===== config.mk =====
export PLATFORM = asap7
export DESIGN_NAME = demux_stream
export DESIGN_NICKNAME = d
export VERILOG_FILES = /design/src/rtl/demux_stream_pkg.sv /design/src/rtl/skid_buffer_2.sv /design/src/rtl/demux_stream.sv
export SDC_FILE = /design/constraint.sdc
export NUM_CORES = 1
export LEC_CHECK = 0
export ABC_CLOCK_PERIOD_IN_PS = 770
export BUFFER_PORTS_ARGS = -buffer_cell BUFx2_ASAP7_75t_R
export CORE_AREA = 1 1 38.2 38.4
export CORNER = BC
export CTS_CLUSTER_SIZE = 40
export DETAILED_ROUTE_END_ITERATION = 8
export DIE_AREA = 0 0 39.2 39.4
export PLACE_DENSITY = 0.34
export SKIP_CTS_REPAIR_TIMING = 1
export SYNTH_ARGS = -nofsm -noshare
export SYNTH_HDL_FRONTEND = slang
export SYNTH_HIERARCHICAL = 1
export SYNTH_MINIMUM_KEEP_SIZE = 0
export SYNTH_SLANG_ARGS = --single-unit

===== constraint.sdc =====
# times in ps, capacitances in fF
create_clock -name clk_i -period 770 [get_ports clk_i]
set_input_delay 77 -clock clk_i [delete_from_list [all_inputs] [get_ports clk_i]]
set_output_delay 77 -clock clk_i [all_outputs]
set_load 10 [all_outputs]

===== src/rtl/demux_stream_pkg.sv =====
// Shared types and constants for the demux_stream slice.
// Holds the buffer state encoding, the drop-counter width and its saturating increment.
package demux_stream_pkg;

    localparam int DROP_CNT_WIDTH = 16;

    typedef enum logic [1:0] {
        EMPTY = 2'd0,
        BUSY  = 2'd1,
        FULL  = 2'd2
    } state_e;

    function automatic logic [DROP_CNT_WIDTH-1:0] sat_inc(input logic [DROP_CNT_WIDTH-1:0] v);
        return (&v) ? v : v + DROP_CNT_WIDTH'(1);
    endfunction

endpackage


===== src/rtl/skid_buffer_2.sv =====
// Two-entry head/skid store with valid/ready on both sides.
// in_ready_o is registered from the next state, so the skid entry always has room for a push.
module skid_buffer_2
    import demux_stream_pkg::*;
#(
    parameter int WIDTH = 8
) (
    input  logic             clk_i,
    input  logic             rst_ni,
    input  logic [WIDTH-1:0] in_data_i,
    input  logic             in_valid_i,
    output logic             in_ready_o,
    output logic [WIDTH-1:0] out_data_o,
    output logic             out_valid_o,
    input  logic             out_ready_i
);

    state_e           state_q, state_d;
    logic             ready_q;
    logic [WIDTH-1:0] head_q, head_d;
    logic [WIDTH-1:0] skid_q, skid_d;
    logic             push;
    logic             pop;

    assign push = in_valid_i && ready_q;
    assign pop  = out_valid_o && out_ready_i;

    // NOTE: sequential state uses non-blocking assignments so every register samples pre-edge values.
    always_ff @(posedge clk_i or negedge rst_ni) begin
        if (!rst_ni) begin
            state_q <= EMPTY;
            ready_q <= 1'b0;
        end else begin
            state_q <= state_d;
            ready_q <= (state_d != FULL);
        end
    end

    // NOTE: payload registers carry no reset; they are only observed while the state marks them valid.
    always_ff @(posedge clk_i) begin
        head_q <= head_d;
        skid_q <= skid_d;
    end

    // NOTE: every output of this block gets a default first, so no path can infer a latch.
    always_comb begin
        state_d = state_q;
        head_d  = head_q;
        skid_d  = skid_q;
        unique case (state_q)
            EMPTY: begin
                if (push) begin
                    state_d = BUSY;
                    head_d  = in_data_i;
                end
            end
            BUSY: begin
                if (push && !pop) begin
                    state_d = FULL;
                    skid_d  = in_data_i;
                end else if (push && pop) begin
                    head_d = in_data_i;
                end else if (pop) begin
                    state_d = EMPTY;
                end
            end
            FULL: begin
                if (pop) begin
                    state_d = BUSY;
                    head_d  = skid_q;
                end
            end
            default: state_d = EMPTY;
        endcase
    end

    always_comb begin
        in_ready_o  = ready_q;
        out_valid_o = (state_q != EMPTY);
        out_data_o  = head_q;
    end

endmodule


===== src/rtl/demux_stream.sv =====
// Stream demultiplexer: buffers beats in a head/skid store and presents the head on its selected output.
// Beats addressed past NUM_OUT are discarded and counted with a saturating counter.
module demux_stream
    import demux_stream_pkg::*;
#(
    parameter int SELECT_WIDTH = 5,
    parameter int DATA_WIDTH   = 5,
    parameter int NUM_OUT      = 32
) (
    input  logic                      clk_i,
    input  logic                      rst_ni,
    input  logic [2**DATA_WIDTH-1:0]  data_i,
    input  logic [SELECT_WIDTH-1:0]   selector_i,
    input  logic                      valid_i,
    output logic                      ready_o,
    output logic [2**DATA_WIDTH-1:0]  out_o [NUM_OUT],
    output logic [NUM_OUT-1:0]        valid_o,
    input  logic [NUM_OUT-1:0]        ready_i,
    output logic                      drop_o,
    output logic [DROP_CNT_WIDTH-1:0] drop_cnt_o
);

    localparam int PAYLOAD_W = 2**DATA_WIDTH;
    localparam int ENTRY_W   = SELECT_WIDTH + PAYLOAD_W;

    logic                      in_range;
    logic                      buf_in_valid;
    logic                      buf_out_valid;
    logic                      buf_out_ready;
    logic [ENTRY_W-1:0]        buf_out_data;
    logic [SELECT_WIDTH-1:0]   head_sel;
    logic [PAYLOAD_W-1:0]      head_data;
    logic                      drop_q, drop_d;
    logic [DROP_CNT_WIDTH-1:0] drop_cnt_q, drop_cnt_d;

    assign in_range     = 32'(selector_i) < NUM_OUT;
    assign buf_in_valid = valid_i && in_range;

    skid_buffer_2 #(
        .WIDTH(ENTRY_W)
    ) u_skid (
        .clk_i       (clk_i),
        .rst_ni      (rst_ni),
        .in_data_i   ({selector_i, data_i}),
        .in_valid_i  (buf_in_valid),
        .in_ready_o  (ready_o),
        .out_data_o  (buf_out_data),
        .out_valid_o (buf_out_valid),
        .out_ready_i (buf_out_ready)
    );

    assign head_sel  = buf_out_data[ENTRY_W-1 -: SELECT_WIDTH];
    assign head_data = buf_out_data[PAYLOAD_W-1:0];

    always_comb begin
        valid_o = '0;
        for (int k = 0; k < NUM_OUT; k++) begin
            valid_o[k] = buf_out_valid && (head_sel == SELECT_WIDTH'(k));
            out_o[k]   = valid_o[k] ? head_data : '0;
        end
    end

    // Only the selected output's ready can retire the head.
    assign buf_out_ready = |(valid_o & ready_i);

    always_comb begin
        drop_d     = valid_i && ready_o && !in_range;
        drop_cnt_d = drop_d ? sat_inc(drop_cnt_q) : drop_cnt_q;
    end

    always_ff @(posedge clk_i or negedge rst_ni) begin
        if (!rst_ni) begin
            drop_q     <= 1'b0;
            drop_cnt_q <= '0;
        end else begin
            drop_q     <= drop_d;
            drop_cnt_q <= drop_cnt_d;
        end
    end

    assign drop_o     = drop_q;
    assign drop_cnt_o = drop_cnt_q;

endmodule


* Word level (Yosys, flattened, before mapping)
Index checks and enable logic that the tools add are counted.
Word-level totals: register bits 77, input port bits 72, output and inout port bits 1074, word-level logic and storage cells 130
Cells by class: eq/ne operators 38, muxes and demuxes 43, bitwise gates (word level) 1, reduce and logical (&&, ||, !) cells 44
Operator list (number):
- $mux W32 | 32
- $mux W37 | 4
- $pmux W37 S3 | 1
- $eq A5 B5 Y1 const B | 16
- $eq A5 B4 Y1 const B | 8
- $logic_and A1 B1 Y1 | 36
- $and A32 B32 Y32 | 1
- $reduce_or A32 Y1 | 1
- $eq A5 B3 Y1 const B | 4
- $eq A5 B2 Y1 const B | 2
- $mux W2 | 5
- $ne A2 B2 Y1 const B | 3
- $pmux W2 S3 | 1
- $eq A5 B1 Y1 const B | 1
- $logic_not A5 Y1 | 1
- $reduce_and A5 Y1 | 1
- $ne A2 B1 Y1 const B | 2
- $reduce_bool A3 Y1 | 1
- $eq A2 B1 Y1 const B | 1
- $eq A2 B2 Y1 const B | 1
- $logic_not A2 Y1 | 1
- $reduce_and A2 Y1 | 1
- $reduce_bool A2 Y1 | 1
- $logic_not A1 Y1 | 1

* Logic depth before layout (Yosys ltp)
Gate-level depths: netlist of run 1.
depth in word-level cells 10, gate-level depth with buffers 14, mapped depth without buffers 10

* Cells and area by module
Netlist of run 1, hierarchy kept.
By module, submodules not included:
- demux_stream | instances 1, cells each 1351, area an instance 115.721 um^2, sequential area each 0.000 um^2
- skid_buffer_2 | instances 1, cells each 425, area an instance 52.882 um^2, sequential area each 22.716 um^2

* Worst setup path before layout of run 1
No wires, ideal clock.
path type register to register, start reg u_skid.state_q[1], end reg u_skid.head_q[0], in the netlist u_skid/out_data_o[0], setup time 15.2 ps, arrival time 338.7 ps, data required time 754.8 ps, slack 416.1 ps, cell stages (with the launch flop) 15, path buffers 4, clock period less this slack 353.9 ps, path through DFFASRHQNx1 -> BUFx2 -> NAND2x1 -> AND2x2 -> BUFx3 -> AND5x1 -> AO22x1 -> OR4x1 -> OR4x1 -> OA21x2 -> AND3x4 -> BUFx6f -> BUFx4f -> OR3x1 -> OAI21x1
Between the ends: word-level cells in the longest chain between the ends 9, elaborated cells on any way between the ends 49, classes of those cells 6 x eq/ne; 1 x mux; 1 x bitwise; 41 x reduce/logical
RTL lines:
- start, declared | RTL line skid_buffer_2.sv:18 | state_e state_q, state_d;
- start signal, assigned | RTL line skid_buffer_2.sv:34 | state_q <= state_d;
- $reduce_bool A2 Y1 * | RTL line skid_buffer_2.sv:79 | out_valid_o = (state_q != EMPTY);
- net buf_out_valid | RTL line demux_stream.sv:28 | logic buf_out_valid;
- $logic_and A1 B1 Y1 | RTL line demux_stream.sv:58 | valid_o[k] = buf_out_valid && (head_sel == SELECT_WIDTH'(k));
- $and A32 B32 Y32 * | RTL line demux_stream.sv:64 | assign buf_out_ready = |(valid_o & ready_i);
- $reduce_or A32 Y1 * | RTL line demux_stream.sv:64
- net buf_out_ready | RTL line demux_stream.sv:29 | logic buf_out_ready;
- $logic_and A1 B1 Y1 * | RTL line skid_buffer_2.sv:26 | assign pop = out_valid_o && out_ready_i;
- $logic_not A1 Y1 | RTL line skid_buffer_2.sv:58 | if (push && !pop) begin
- $logic_and A1 B1 Y1 | RTL line skid_buffer_2.sv:58
- $ne A2 B2 Y1 (no source line)
- $reduce_and A5 Y1 (no source line) *
- end signal, assigned | RTL line skid_buffer_2.sv:41 | head_q <= head_d;
- end, declared | RTL line skid_buffer_2.sv:20 | logic [WIDTH-1:0] head_q, head_d;
The timed path passes the listed nets; every way through them passes the cells marked *. A chain may end at the register's enable or synchronous reset.

* Worst setup path in the final report of run 1
start reg u_skid.state_q[1], end reg u_skid.head_q[16], in the netlist u_skid/out_data_o[16]
The elaborated chain is that of the path after synthesis.

==> metrics, run 1 <==
skew final 3.056 ps; setup total negative slack 0 ps; critical path arrival 679 ps; Worst Setup Slack post-DPL 126.2 ps; via count 20650; CP Launch Type register; post-route ant nets 0; Critical Path Stages 10; Rows 138; Worst path max stage delay about 130 ps; DIE HEIGHT roughly 39 µm; sequential share of power 0.163; Post-DP HPWL 9339 µm; Slew headroom 0.1058; Peak VDD IR 3.297 mV; Die W 39.20 µm; Setup Crit Path Kind register to register; DR DRC count 0; CP max stage cell NOR2x2; Synth Register Bits 77; Inst Count DP 3028; non-filler instance count after layout 3044; status complete, no violations; Area Growth Syn to Fin 45.78%; Final period util 0.8469; fin util 0.1776; Worst-path clk slew about 14 ps; CP top delay family simple AND/OR/NAND/NOR gates; Slew Limit Fails 0; CTS tree done; clock sinks 77; core area 0.001384 mm²; Critical Path Most Common Cell OR4x1; minimum clock period between 600 and 700 ps; CP max FO 42; worst hold slack 26.74 ps; syn_area_per_cell roughly 0.095 µm²; yosys synthesis warning count 33; max_cap viols 0; Pint 0.0007630 W; worst-path cell chain BUFx3 -> NAND2x1 -> AND2x2 -> AND4x1 -> AO22x1 -> OR4x1 -> OR4x1 -> AND3x1 -> NOR2x2 -> OAI21x1; vias in the first global route 17410; GR Overflow Total 0; fillers 6413; Sw Share 0.6446; clk root buf BUFx8; FMAX 1533 MHz; die area 0.001544 mm²; Hold WC Path Type input pin to asynchronous set/reset pin; largest net degree at the start of global routing 99; cts bufs inserted 9; Port Buffers 1128; static leakage power roughly 190 nW; Initial Utilization 0.1218; Clock Tree Buf Depth 2; Final Hold Fails 0; logic gate share of total power 0.776; H-tree depth 3; worst r2r src u_skid/state_q[1]$_DFF_PN0_; Tot GR Track Use 0.09250; Antenna Cells 0; Gate Count Post-Synth roughly 1800; worst-skew pair later-pin latency 43 ps; boundary pin count between 1000 and 1500; Nets 2765; P_sw 0.001384 W; Vias/cell 6.783; final WL roughly 13000 µm; RSZ-0062 raised after global routing no; Clk pwr share 0.061; CP endpoint kind register; TritonRoute pass-1 iters 3; Power Dens Cells 8737 mW/mm²; share of cells above drive strength 1 0.7291; Yosys cell types 31; Tightest Pin Transition 286.1 ps; Final GP Congestion 0.5668; WP data required 797 ps; mapped cell area 168.6 µm²; Buf+Inv Stages, Crit Path 1; first-pass GRT wire length 16110 µm; Final WS setup about 120 ps; cells on worst reg2reg path 10; DRT iter0 DRCs 394; WL per Instance 4.202 µm; Final setup violation count 0; sequential share of the synthesized area 0.1347; Worst Setup SP u_skid/state_q[1]$_DFF_PN0_
## per-stage QoR
| step | total power [W] | cell area, µm² |
|---|---|---|
| 2_1_floorplan | 0.001728 | 169.4 |
| 3_3_place_gp | 0.002042 | 243.3 |
| 3_5_place_dp | 0.002041 | 243.3 |
| 4_1_cts | 0.002170 | 245.8 |
| 5_1_grt | 0.002235 | 245.8 |
| 6_report | 0.002148 | 245.8 |
## path summary, 6_finish.rpt
| kind | slack [ps] | endpoint |
|---|---|---|
| setup / recovery | 118 | u_skid/out_data_o[16]$_DFFE_PP_ |
| min in group clk_i | 43 | u_skid/out_data_o[12]$_DFFE_PP_ |
| setup reg to reg | 118 | u_skid/out_data_o[16]$_DFFE_PP_ |
| hold / removal | 27 | u_skid/state_q[1]$_DFF_PN0_ |
| hold reg to reg | 43 | u_skid/out_data_o[12]$_DFFE_PP_ |
| max in group asynchronous | 731 | u_skid/state_q[0]$_DFF_PN0_ |
## cell type report
cell class | instances | area (µm²) | area share
Timing Repair Buffer | 1178 | 86.66 | 0.3526
Inverter | 84 | 3.762 | 0.01530
Clock buffer | 12 | 1.954 | 0.007949
Tap cell | 346 | 10.09 | 0.04105
Clock inverter | 4 | 0.5686 | 0.002313
Multi-Input combinational cell | 1323 | 119.2 | 0.4848
Tie cell | 20 | 0.8748 | 0.003559
Sequential cell | 77 | 22.72 | 0.09242
## cell usage in the layout (no fill, tap or decap), types with 5 or more instances in the layout
cell / n
OAI21x1: 37
INVx1: 78
AND4x1: 10
OR4x1: 5
INVx2: 6
DFFHQNx1: 74
BUFx8: 9
OA21x2: 38
AO22x1: 5
BUFx2: 1130
TIELOx1: 17
AO21x1: 39
AND2x2: 718
BUFx3: 49
AND5x1: 8
AO32x1: 11
NOR2x1: 38
AND3x1: 325
OR3x1: 75
## registers in the layout, summed over array words and instances, names as in the netlist
signal             cells
u_skid/state_q         2
u_skid/out_data_o     37
u_skid/in_ready_o      1
u_skid/skid_q         37
## synthesized netlist by cell type
cell           n  area share
AND5x1         8      0.0055
OR3x1         75       0.039
OR4x1          5      0.0030
AND4x1        12      0.0073
AO21x1        39       0.020
TIELOx1        1     0.00026
BUFx3          9      0.0047
INVx1         78       0.020
AND3x1       325        0.17
AND5x2         1      0.0017
DFFASRHQNx1    3      0.0067
AND2x4         2      0.0017
NOR2x2         3      0.0026
AND4x2         1     0.00069
AO32x1        11      0.0076
AOI21x1        1     0.00069
OAI21x1       37       0.026
XNOR2x2        1     0.00095
AND2x2       718        0.37
NOR2x1        38       0.020
AO22x1         5      0.0039
NAND2x1        2      0.0010
BUFx12f        6      0.0093
AND3x4         1      0.0012
OA21x2        38       0.023
INVx2          6      0.0021
DFFHQNx1      74        0.13
BUFx4f         3      0.0021
BUFx2        267        0.12
TIEHIx1        1     0.00026
BUFx6f         5      0.0043
## logic make-up after synthesis
| family | after synthesis | synth area share |
|---|---|---|
| AO/OA/AOI/OAI | 131 | 0.08103 |
| XOR/XNOR | 1 | 0.0009512 |
| buffers and inverters | 374 | 0.1582 |
| flip-flops | 77 | 0.1347 |
| other | 2 | 0.0005189 |
| AND/OR/NAND/NOR | 1191 | 0.6246 |
## per-layer routing
metal	wire length, µm	track usage	vias to the layer above
M2	4743	0.1937	10750
M6	3	0.0002393	4
M4	1578	0.05081	694
M5	772	0.02904	4
M1	-	-	7391
M7	0	0	-
M3	5694	0.1798	1803
## power groups by stage
stage	sequential, W	clock (W)	combinational, W
floorplan	0.000348	0	0.00138
global placement	0.000359	0	0.00168
detailed placement	0.000356	0	0.00169
CTS	0.000351	0.000132	0.00169
global route	0.000356	0.000136	0.00174
finish	0.000351	0.000130	0.00167
No activity file was read; power rests on OpenSTA's default activity.
==> inputs of run 2 (changes only) <==
Settings changed: ABC_AREA from default to 1, ABC_CLOCK_PERIOD_IN_PS 770 to 660, CORE_AREA 1 1 38.2 38.4 to 1 1 38.4 38.6, DIE_AREA 0 0 39.2 39.4 to 0 0 39.4 39.6, PLACE_DENSITY 0.34 to 0.36.
Clock period 770 ps to 660 ps, I/O delays scaled along.
==> metrics, run 2 <==
status finished with violations (was complete, no violations); failing checks max-slew violations; synth top area cells AND3x1 (41%), DFFHQNx1 (11%), BUFx2 (8.4%), NAND2x1 (8.3%), NAND2x2 (7.3%) (was AND2x2 (37%), AND3x1 (17%), DFFHQNx1 (13%), BUFx2 (12%), OR3x1 (3.9%)); Initial Utilization 0.1457 (was 0.1218); worst-path cell chain NAND2x1 -> AND2x6 -> BUFx6f -> BUFx6f -> AND2x2 -> BUFx2 (was BUFx3 -> NAND2x1 -> AND2x2 -> AND4x1 -> AO22x1 -> OR4x1 -> OR4x1 -> AND3x1 -> NOR2x2 -> OAI21x1); compound-cell area share of the yosys netlist 0.02357 (was 0.08103); clock sinks 77 (unchanged); Port Buffers 1128 (unchanged); vias in the first global route 19380 (was 17410); worst-skew pair later-pin latency 44 ps (was 43 ps); Final setup violation count 0 (unchanged); CP max FO 161 (was 42); RSZ-0062 raised after global routing no (unchanged); adder-cell area share of the yosys netlist 0 (unchanged); area share of the largest cell type after synthesis 0.4139 (was 0.3725); max_cap viols 0 (unchanged); Synth Register Bits 77 (unchanged); Tot GR Track Use 0.1011 (was 0.09250); Worst-path clk slew 13 ps (was 14 ps); Critical Path Stages 6 (was 10); DIE HEIGHT 39.60 µm (was 39.40 µm); Final GP Congestion 0.5694 (was 0.5668); Final period util 0.8625; H-tree depth 3 (unchanged); Peak VDD IR 4.242 mV (was 3.297 mV); critical path arrival 503 ps (was 679 ps); GR Overflow Total 0 (unchanged); Slew Limit Fails 60 (was 0); CTS tree done (unchanged); Die W 39.40 µm (was 39.20 µm); fin util 0.1967 (was 0.1776); skew final 3.321 ps (was 3.056 ps); WP data required 594 ps (was 797 ps); die area 0.001560 mm² (was 0.001544 mm²); Area Growth Syn to Fin 34.98% (was 45.78%); Post-DP HPWL 10170 µm (was 9339 µm); DRT iter0 DRCs 513 (was 394); WL per Instance 4.364 µm (was 4.202 µm); Hold WC Path Type input pin to asynchronous set/reset pin (unchanged); worst hold slack 14.41 ps (was 26.74 ps); end of the worst register-to-register path u_skid/skid_q[24]$_DFFE_PP_ (was u_skid/out_data_o[16]$_DFFE_PP_); cts bufs inserted 9 (unchanged); CP max stage cell DFFASRHQNx1 (was NOR2x2); yosys synthesis warning count 33 (unchanged); most common cell after layout, fill and taps aside BUFx2 (unchanged); main combinational cell family by area after synthesis simple AND/OR/NAND/NOR gates (unchanged); Rows 138 (unchanged); CP endpoint kind output pin (was register); most frequent cells in the layout BUFx2 (1128), AND3x1 (960), NAND2x1 (193) (was BUFx2 (1130), AND2x2 (718), AND3x1 (325)); Slew headroom -0.08892 (was 0.1058); TritonRoute pass-1 iters 5 (was 3); FF-to-FF setup slack 178 ps (was 118 ps); synth cell count leaders AND3x1 (960), BUFx2 (235), NAND2x1 (193), NAND2x2 (102), AND2x2 (94) (was AND2x2 (718), AND3x1 (325), BUFx2 (267), INVx1 (78), OR3x1 (75)); boundary pin count 1146 (unchanged); Gate Count Post-Synth 2028 (was 1776); Vias/cell 7.455 (was 6.783); Worst Setup SP u_skid/state_q[1]$_DFF_PN0_ (unchanged); XOR/XNOR share of the synthesized area 0 (was 0.0009512); area leader, netlist AND3x1 (was AND2x2); mapped cell area 202.9 µm² (was 168.6 µm²); post-route ant nets 0 (unchanged); Clock Tree Buf Depth 2 (unchanged); clk root buf BUFx8 (unchanged); static leakage power 196.6 nW (was 187.6 nW); Critical Path Most Common Cell BUFx6f (was OR4x1); Final Hold Fails 0 (unchanged); library cell with the highest instance count after synthesis AND3x1 (was AND2x2); CP Launch Type register (unchanged); Inst Count DP 3220 (was 3028); FMAX about 1800 MHz; crit path to valid_o[21] (was u_skid/out_data_o[16]$_DFFE_PP_); setup total negative slack 0 ps (unchanged); post-synthesis simple-gate area fraction 0.6881 (was 0.6246); worst r2r src u_skid/state_q[1]$_DFF_PN0_ (unchanged); Buf+Inv Stages, Crit Path 3 (was 1); sequential share of the synthesized area 0.1120 (was 0.1347); DR DRC count 0 (unchanged); Setup Crit Path Kind register to output pin (was register to register); syn_area_per_cell 0.1000 µm² (was 0.09493 µm²); asr flop ratio synth 0.03896 (unchanged); Nets 2957 (was 2765); core area 0.001392 mm² (was 0.001384 mm²); via count 24120 (was 20650); final WL 14120 µm (was 12790 µm); Tightest Pin Transition 348.5 ps (was 286.1 ps); share of cells above drive strength 1 0.4986 (was 0.7291); non-filler instance count after layout 3236 (was 3044); CP top delay family simple AND/OR/NAND/NOR gates (unchanged); Power Dens Cells 11430 mW/mm² (was 8737 mW/mm²); Yosys cell types 27 (was 31); total power 0.003130 W (was 0.002148 W); Post-synth top flop DFFHQNx1 (unchanged); fillers 6496 (was 6413); largest net degree at the start of global routing 162 (was 99); cells on worst reg2reg path 17 (was 10); Worst path max stage delay 81 ps (was 126 ps); Antenna Cells 0 (unchanged); first-pass GRT wire length 17870 µm (was 16110 µm); minimum clock period approximately 570 ps
[run 2: layout make-up]
class	count	area, µm²	area share
clock buffers	13	2.391	0.008731
clock inverters	3	0.2770	0.001011
inverters	89	4.287	0.01565
multi-input cells	1494	144.4	0.5273
flip-flops and latches	77	22.72	0.08294
well taps	346	10.09	0.03684
tie cells	20	0.8748	0.003194
repair buffers	1194	88.82	0.3243
[run 2: worst min-delay path by stage]
stage / startpoint / end / cells after the start
floorplan: u_skid/skid_q[10]$_DFFE_PP_ / u_skid/skid_q[10]$_DFFE_PP_ / 3
global placement: u_skid/out_data_o[18]$_DFFE_PP_ / u_skid/out_data_o[18]$_DFFE_PP_ / 3
detailed placement: u_skid/out_data_o[28]$_DFFE_PP_ / u_skid/out_data_o[28]$_DFFE_PP_ / 3
CTS: rst_ni / u_skid/state_q[1]$_DFF_PN0_ / 1
global route: rst_ni / u_skid/state_q[0]$_DFF_PN0_ / 1
finish: rst_ni / u_skid/state_q[0]$_DFF_PN0_ / 1
[run 2: metal layers]
metal	routed length [µm]	GRT usage	vias up
M1	-	-	8394
M2	5173	0.2103	12930
M3	6672	0.2084	2047
M4	1487	0.04618	749
M5	788	0.02709	2
M6	0	0	2
M7	1	0	-
[run 2: metrics by stage]
step / area (µm²) / setup slack (ps)
after detailed placement: 271.2 / 158.9
after global placement: 270.9 / 158.2
after floorplan: 203.7 / 360.7
after global routing: 273.9 / 93.86
after CTS: 273.9 / 151.4
final: 273.9 / 90.75
[run 2: kinds of logic (layout without fill, tap and decap cells)]
family	after synthesis	after routing
buffers and inverters	455	1299
other	2	20
AO/OA/AOI/OAI	41	41
AND/OR/NAND/NOR	1453	1453
flip-flops	77	77
[run 2: where the power goes]
group / internal, W / total (W) / leakage, nW / switching [W]
Clock: 0.0000988 / 0.000174 / 2.35 / 0.0000751
Sequential: 0.000342 / 0.000374 / 12.0 / 0.0000320
Combinational: 0.000505 / 0.00258 / 182 / 0.00208
==> inputs of run 3 (changes only) <==
Settings changed: PLACE_DENSITY 0.36 to 0.35, REMOVE_ABC_BUFFERS from default to 1.
==> metrics, run 3 (synthesis results as in run 2) <==
minimum clock period 536.6 ps (was 569.2 ps); Clock Tree Buf Depth 2 (unchanged); clock sinks 77 (unchanged); GR Overflow Total 0 (unchanged); Peak VDD IR 3.339 mV (was 4.242 mV); Slew Limit Fails 0 (was 60); static leakage power 194.5 nW (was 196.6 nW); FMAX 1864 MHz (was 1757 MHz); boundary pin count 1146 (unchanged); share of cells above drive strength 1 0.4942 (was 0.4986); end of the worst register-to-register path u_skid/skid_q[11]$_DFFE_PP_ (was u_skid/skid_q[24]$_DFFE_PP_); cells on worst reg2reg path 16 (was 17); Port Buffers 1128 (unchanged); Worst Setup SP u_skid/state_q[1]$_DFF_PN0_ (unchanged); fillers 6486 (was 6496); status complete, no violations (was finished with violations); worst r2r src u_skid/state_q[1]$_DFF_PN0_ (unchanged); Hold WC Path Type input pin to asynchronous set/reset pin (unchanged); most common cell after layout, fill and taps aside BUFx2 (unchanged); Final WS setup 123.4 ps (was 90.75 ps); WP data required 594 ps (about the same); total power 0.002972 W (was 0.003130 W); Initial Utilization 0.1457 (unchanged); H-tree depth 3 (unchanged); Final period util 0.8131 (was 0.8625); CP endpoint kind output pin (unchanged); first-pass GRT wire length 15740 µm (was 17870 µm); TritonRoute pass-1 iters 4 (was 5); Post-DP HPWL 8449 µm (was 10170 µm); WL per Instance 3.752 µm (was 4.364 µm); Worst Setup Slack post-DPL 172.0 ps (was 158.9 ps); Inst Count DP 3195 (was 3220); Antenna Cells 0 (unchanged); Die W 39.40 µm (unchanged); CP max FO 111 (was 161); DIE HEIGHT 39.60 µm (unchanged); Worst-path clk slew 14 ps (was 13 ps); Area Growth Syn to Fin 33.78% (was 34.98%); vias in the first global route 19380 (about the same); cts bufs inserted 9 (unchanged); via count 22770 (was 24120); Rows 138 (unchanged); clk root buf BUFx8 (unchanged); most frequent cells in the layout BUFx2 (1129), AND3x1 (960), NAND2x1 (193) (was BUFx2 (1128), AND3x1 (960), NAND2x1 (193)); crit path to valid_o[11] (was valid_o[21]); Final Hold Fails 0 (unchanged); final WL 12050 µm (was 14120 µm); area occupied by multi-input gates 144.4 µm² (unchanged); non-filler instance count after layout 3211 (was 3236); Setup Crit Path Kind register to output pin (unchanged); core area 0.001392 mm² (unchanged); die area 0.001560 mm² (unchanged); worst-skew pair later-pin latency 44 ps (about the same); Slew headroom 0.08126 (was -0.08892); Power Dens Cells 10950 mW/mm² (was 11430 mW/mm²); Vias/cell 7.092 (was 7.455); post-route ant nets 0 (unchanged); Tightest Pin Transition 294.0 ps (was 348.5 ps); FF-to-FF setup slack 167 ps (was 178 ps); CTS tree done (unchanged); critical path arrival 471 ps (was 503 ps); FF/Latch Area 22.72 µm² (unchanged); Final GP Congestion 0.5521 (was 0.5694); Nets 2932 (was 2957); DR DRC count 0 (unchanged); RSZ-0062 raised after global routing no (unchanged); Tot GR Track Use 0.08634 (was 0.1011); largest net degree at the start of global routing 112 (was 162); Final setup violation count 0 (unchanged); CP Launch Type register (unchanged); skew final 2.971 ps (was 3.321 ps); DRT iter0 DRCs 503 (was 513); max_cap viols 0 (unchanged)
-- run 3: cell types whose count changed in the layout (fill, tap and decap cells not counted) --
cell and change:
BUFx3 -22, BUFx6f -2, INVx5 -2, BUFx12 +1, BUFx16f -1, BUFx2 +1
-- run 3: worst min path at each step --
stage                                          startpoint                         endpoint  slack [ps]  cells after the start
after floorplan                u_skid/skid_q[0]$_DFFE_PP_       u_skid/skid_q[0]$_DFFE_PP_          46                      3
after global placement    u_skid/out_data_o[14]$_DFFE_PP_  u_skid/out_data_o[14]$_DFFE_PP_          45                      3
after detailed placement  u_skid/out_data_o[14]$_DFFE_PP_  u_skid/out_data_o[14]$_DFFE_PP_          44                      3
after CTS                                          rst_ni      u_skid/state_q[1]$_DFF_PN0_           7                      1
after global routing                               rst_ni      u_skid/state_q[1]$_DFF_PN0_           9                      1
final                                              rst_ni      u_skid/state_q[0]$_DFF_PN0_          13                      1
-- run 3: stage by stage --
step | util | hold WS, ps | area, µm² | setup TNS [ps]
4_1_cts | 0.1950 | 7.137 | 271.4 | 0
2_1_floorplan | - | 45.93 | 172.3 | -50038
3_5_place_dp | 0.1930 | 44.21 | 268.7 | 0
6_report | 0.1950 | 12.85 | 271.4 | 0
5_1_grt | 0.1950 | 9.221 | 271.4 | 0
3_3_place_gp | 0.1930 | 44.79 | 268.7 | 0
-- run 3: final cells by class --
| type | instances | area share |
|---|---|---|
| well taps | 346 | 0.03717 |
| flip-flops and latches | 77 | 0.08369 |
| repair buffers | 1169 | 0.3179 |
| clock inverters | 1 | 0.0002686 |
| multi-input cells | 1494 | 0.5320 |
| tie cells | 20 | 0.003223 |
| inverters | 89 | 0.01579 |
| clock buffers | 15 | 0.009937 |
-- run 3: worst max-delay path, cell delays in order, from the launching register on --
cell	delay [ps]
DFFASRHQNx1	82
NAND2x1	33
INVx2	11
NOR2x2	48
BUFx6f	41
BUFx6f	36
AND2x2	34
BUFx2	27
-- run 3: layer usage --
metal,routed length (µm),track usage,vias to the layer above
M1,-,-,8344
M2,4631,0.1855,12020
M3,5356,0.1667,1761
M4,1466,0.04951,646
M5,594,0.02094,4
M6,1,0,0
M7,0,0,-
-- run 3: report_power, final --
part	switching [W]	internal, W	leakage (nW)	total, W
logic	0.00194	0.000478	180	0.00242
clock network	0.0000697	0.000108	2.46	0.000178
registers	0.0000314	0.000342	12.0	0.000374
total	0.00204	0.000929	194	0.00297
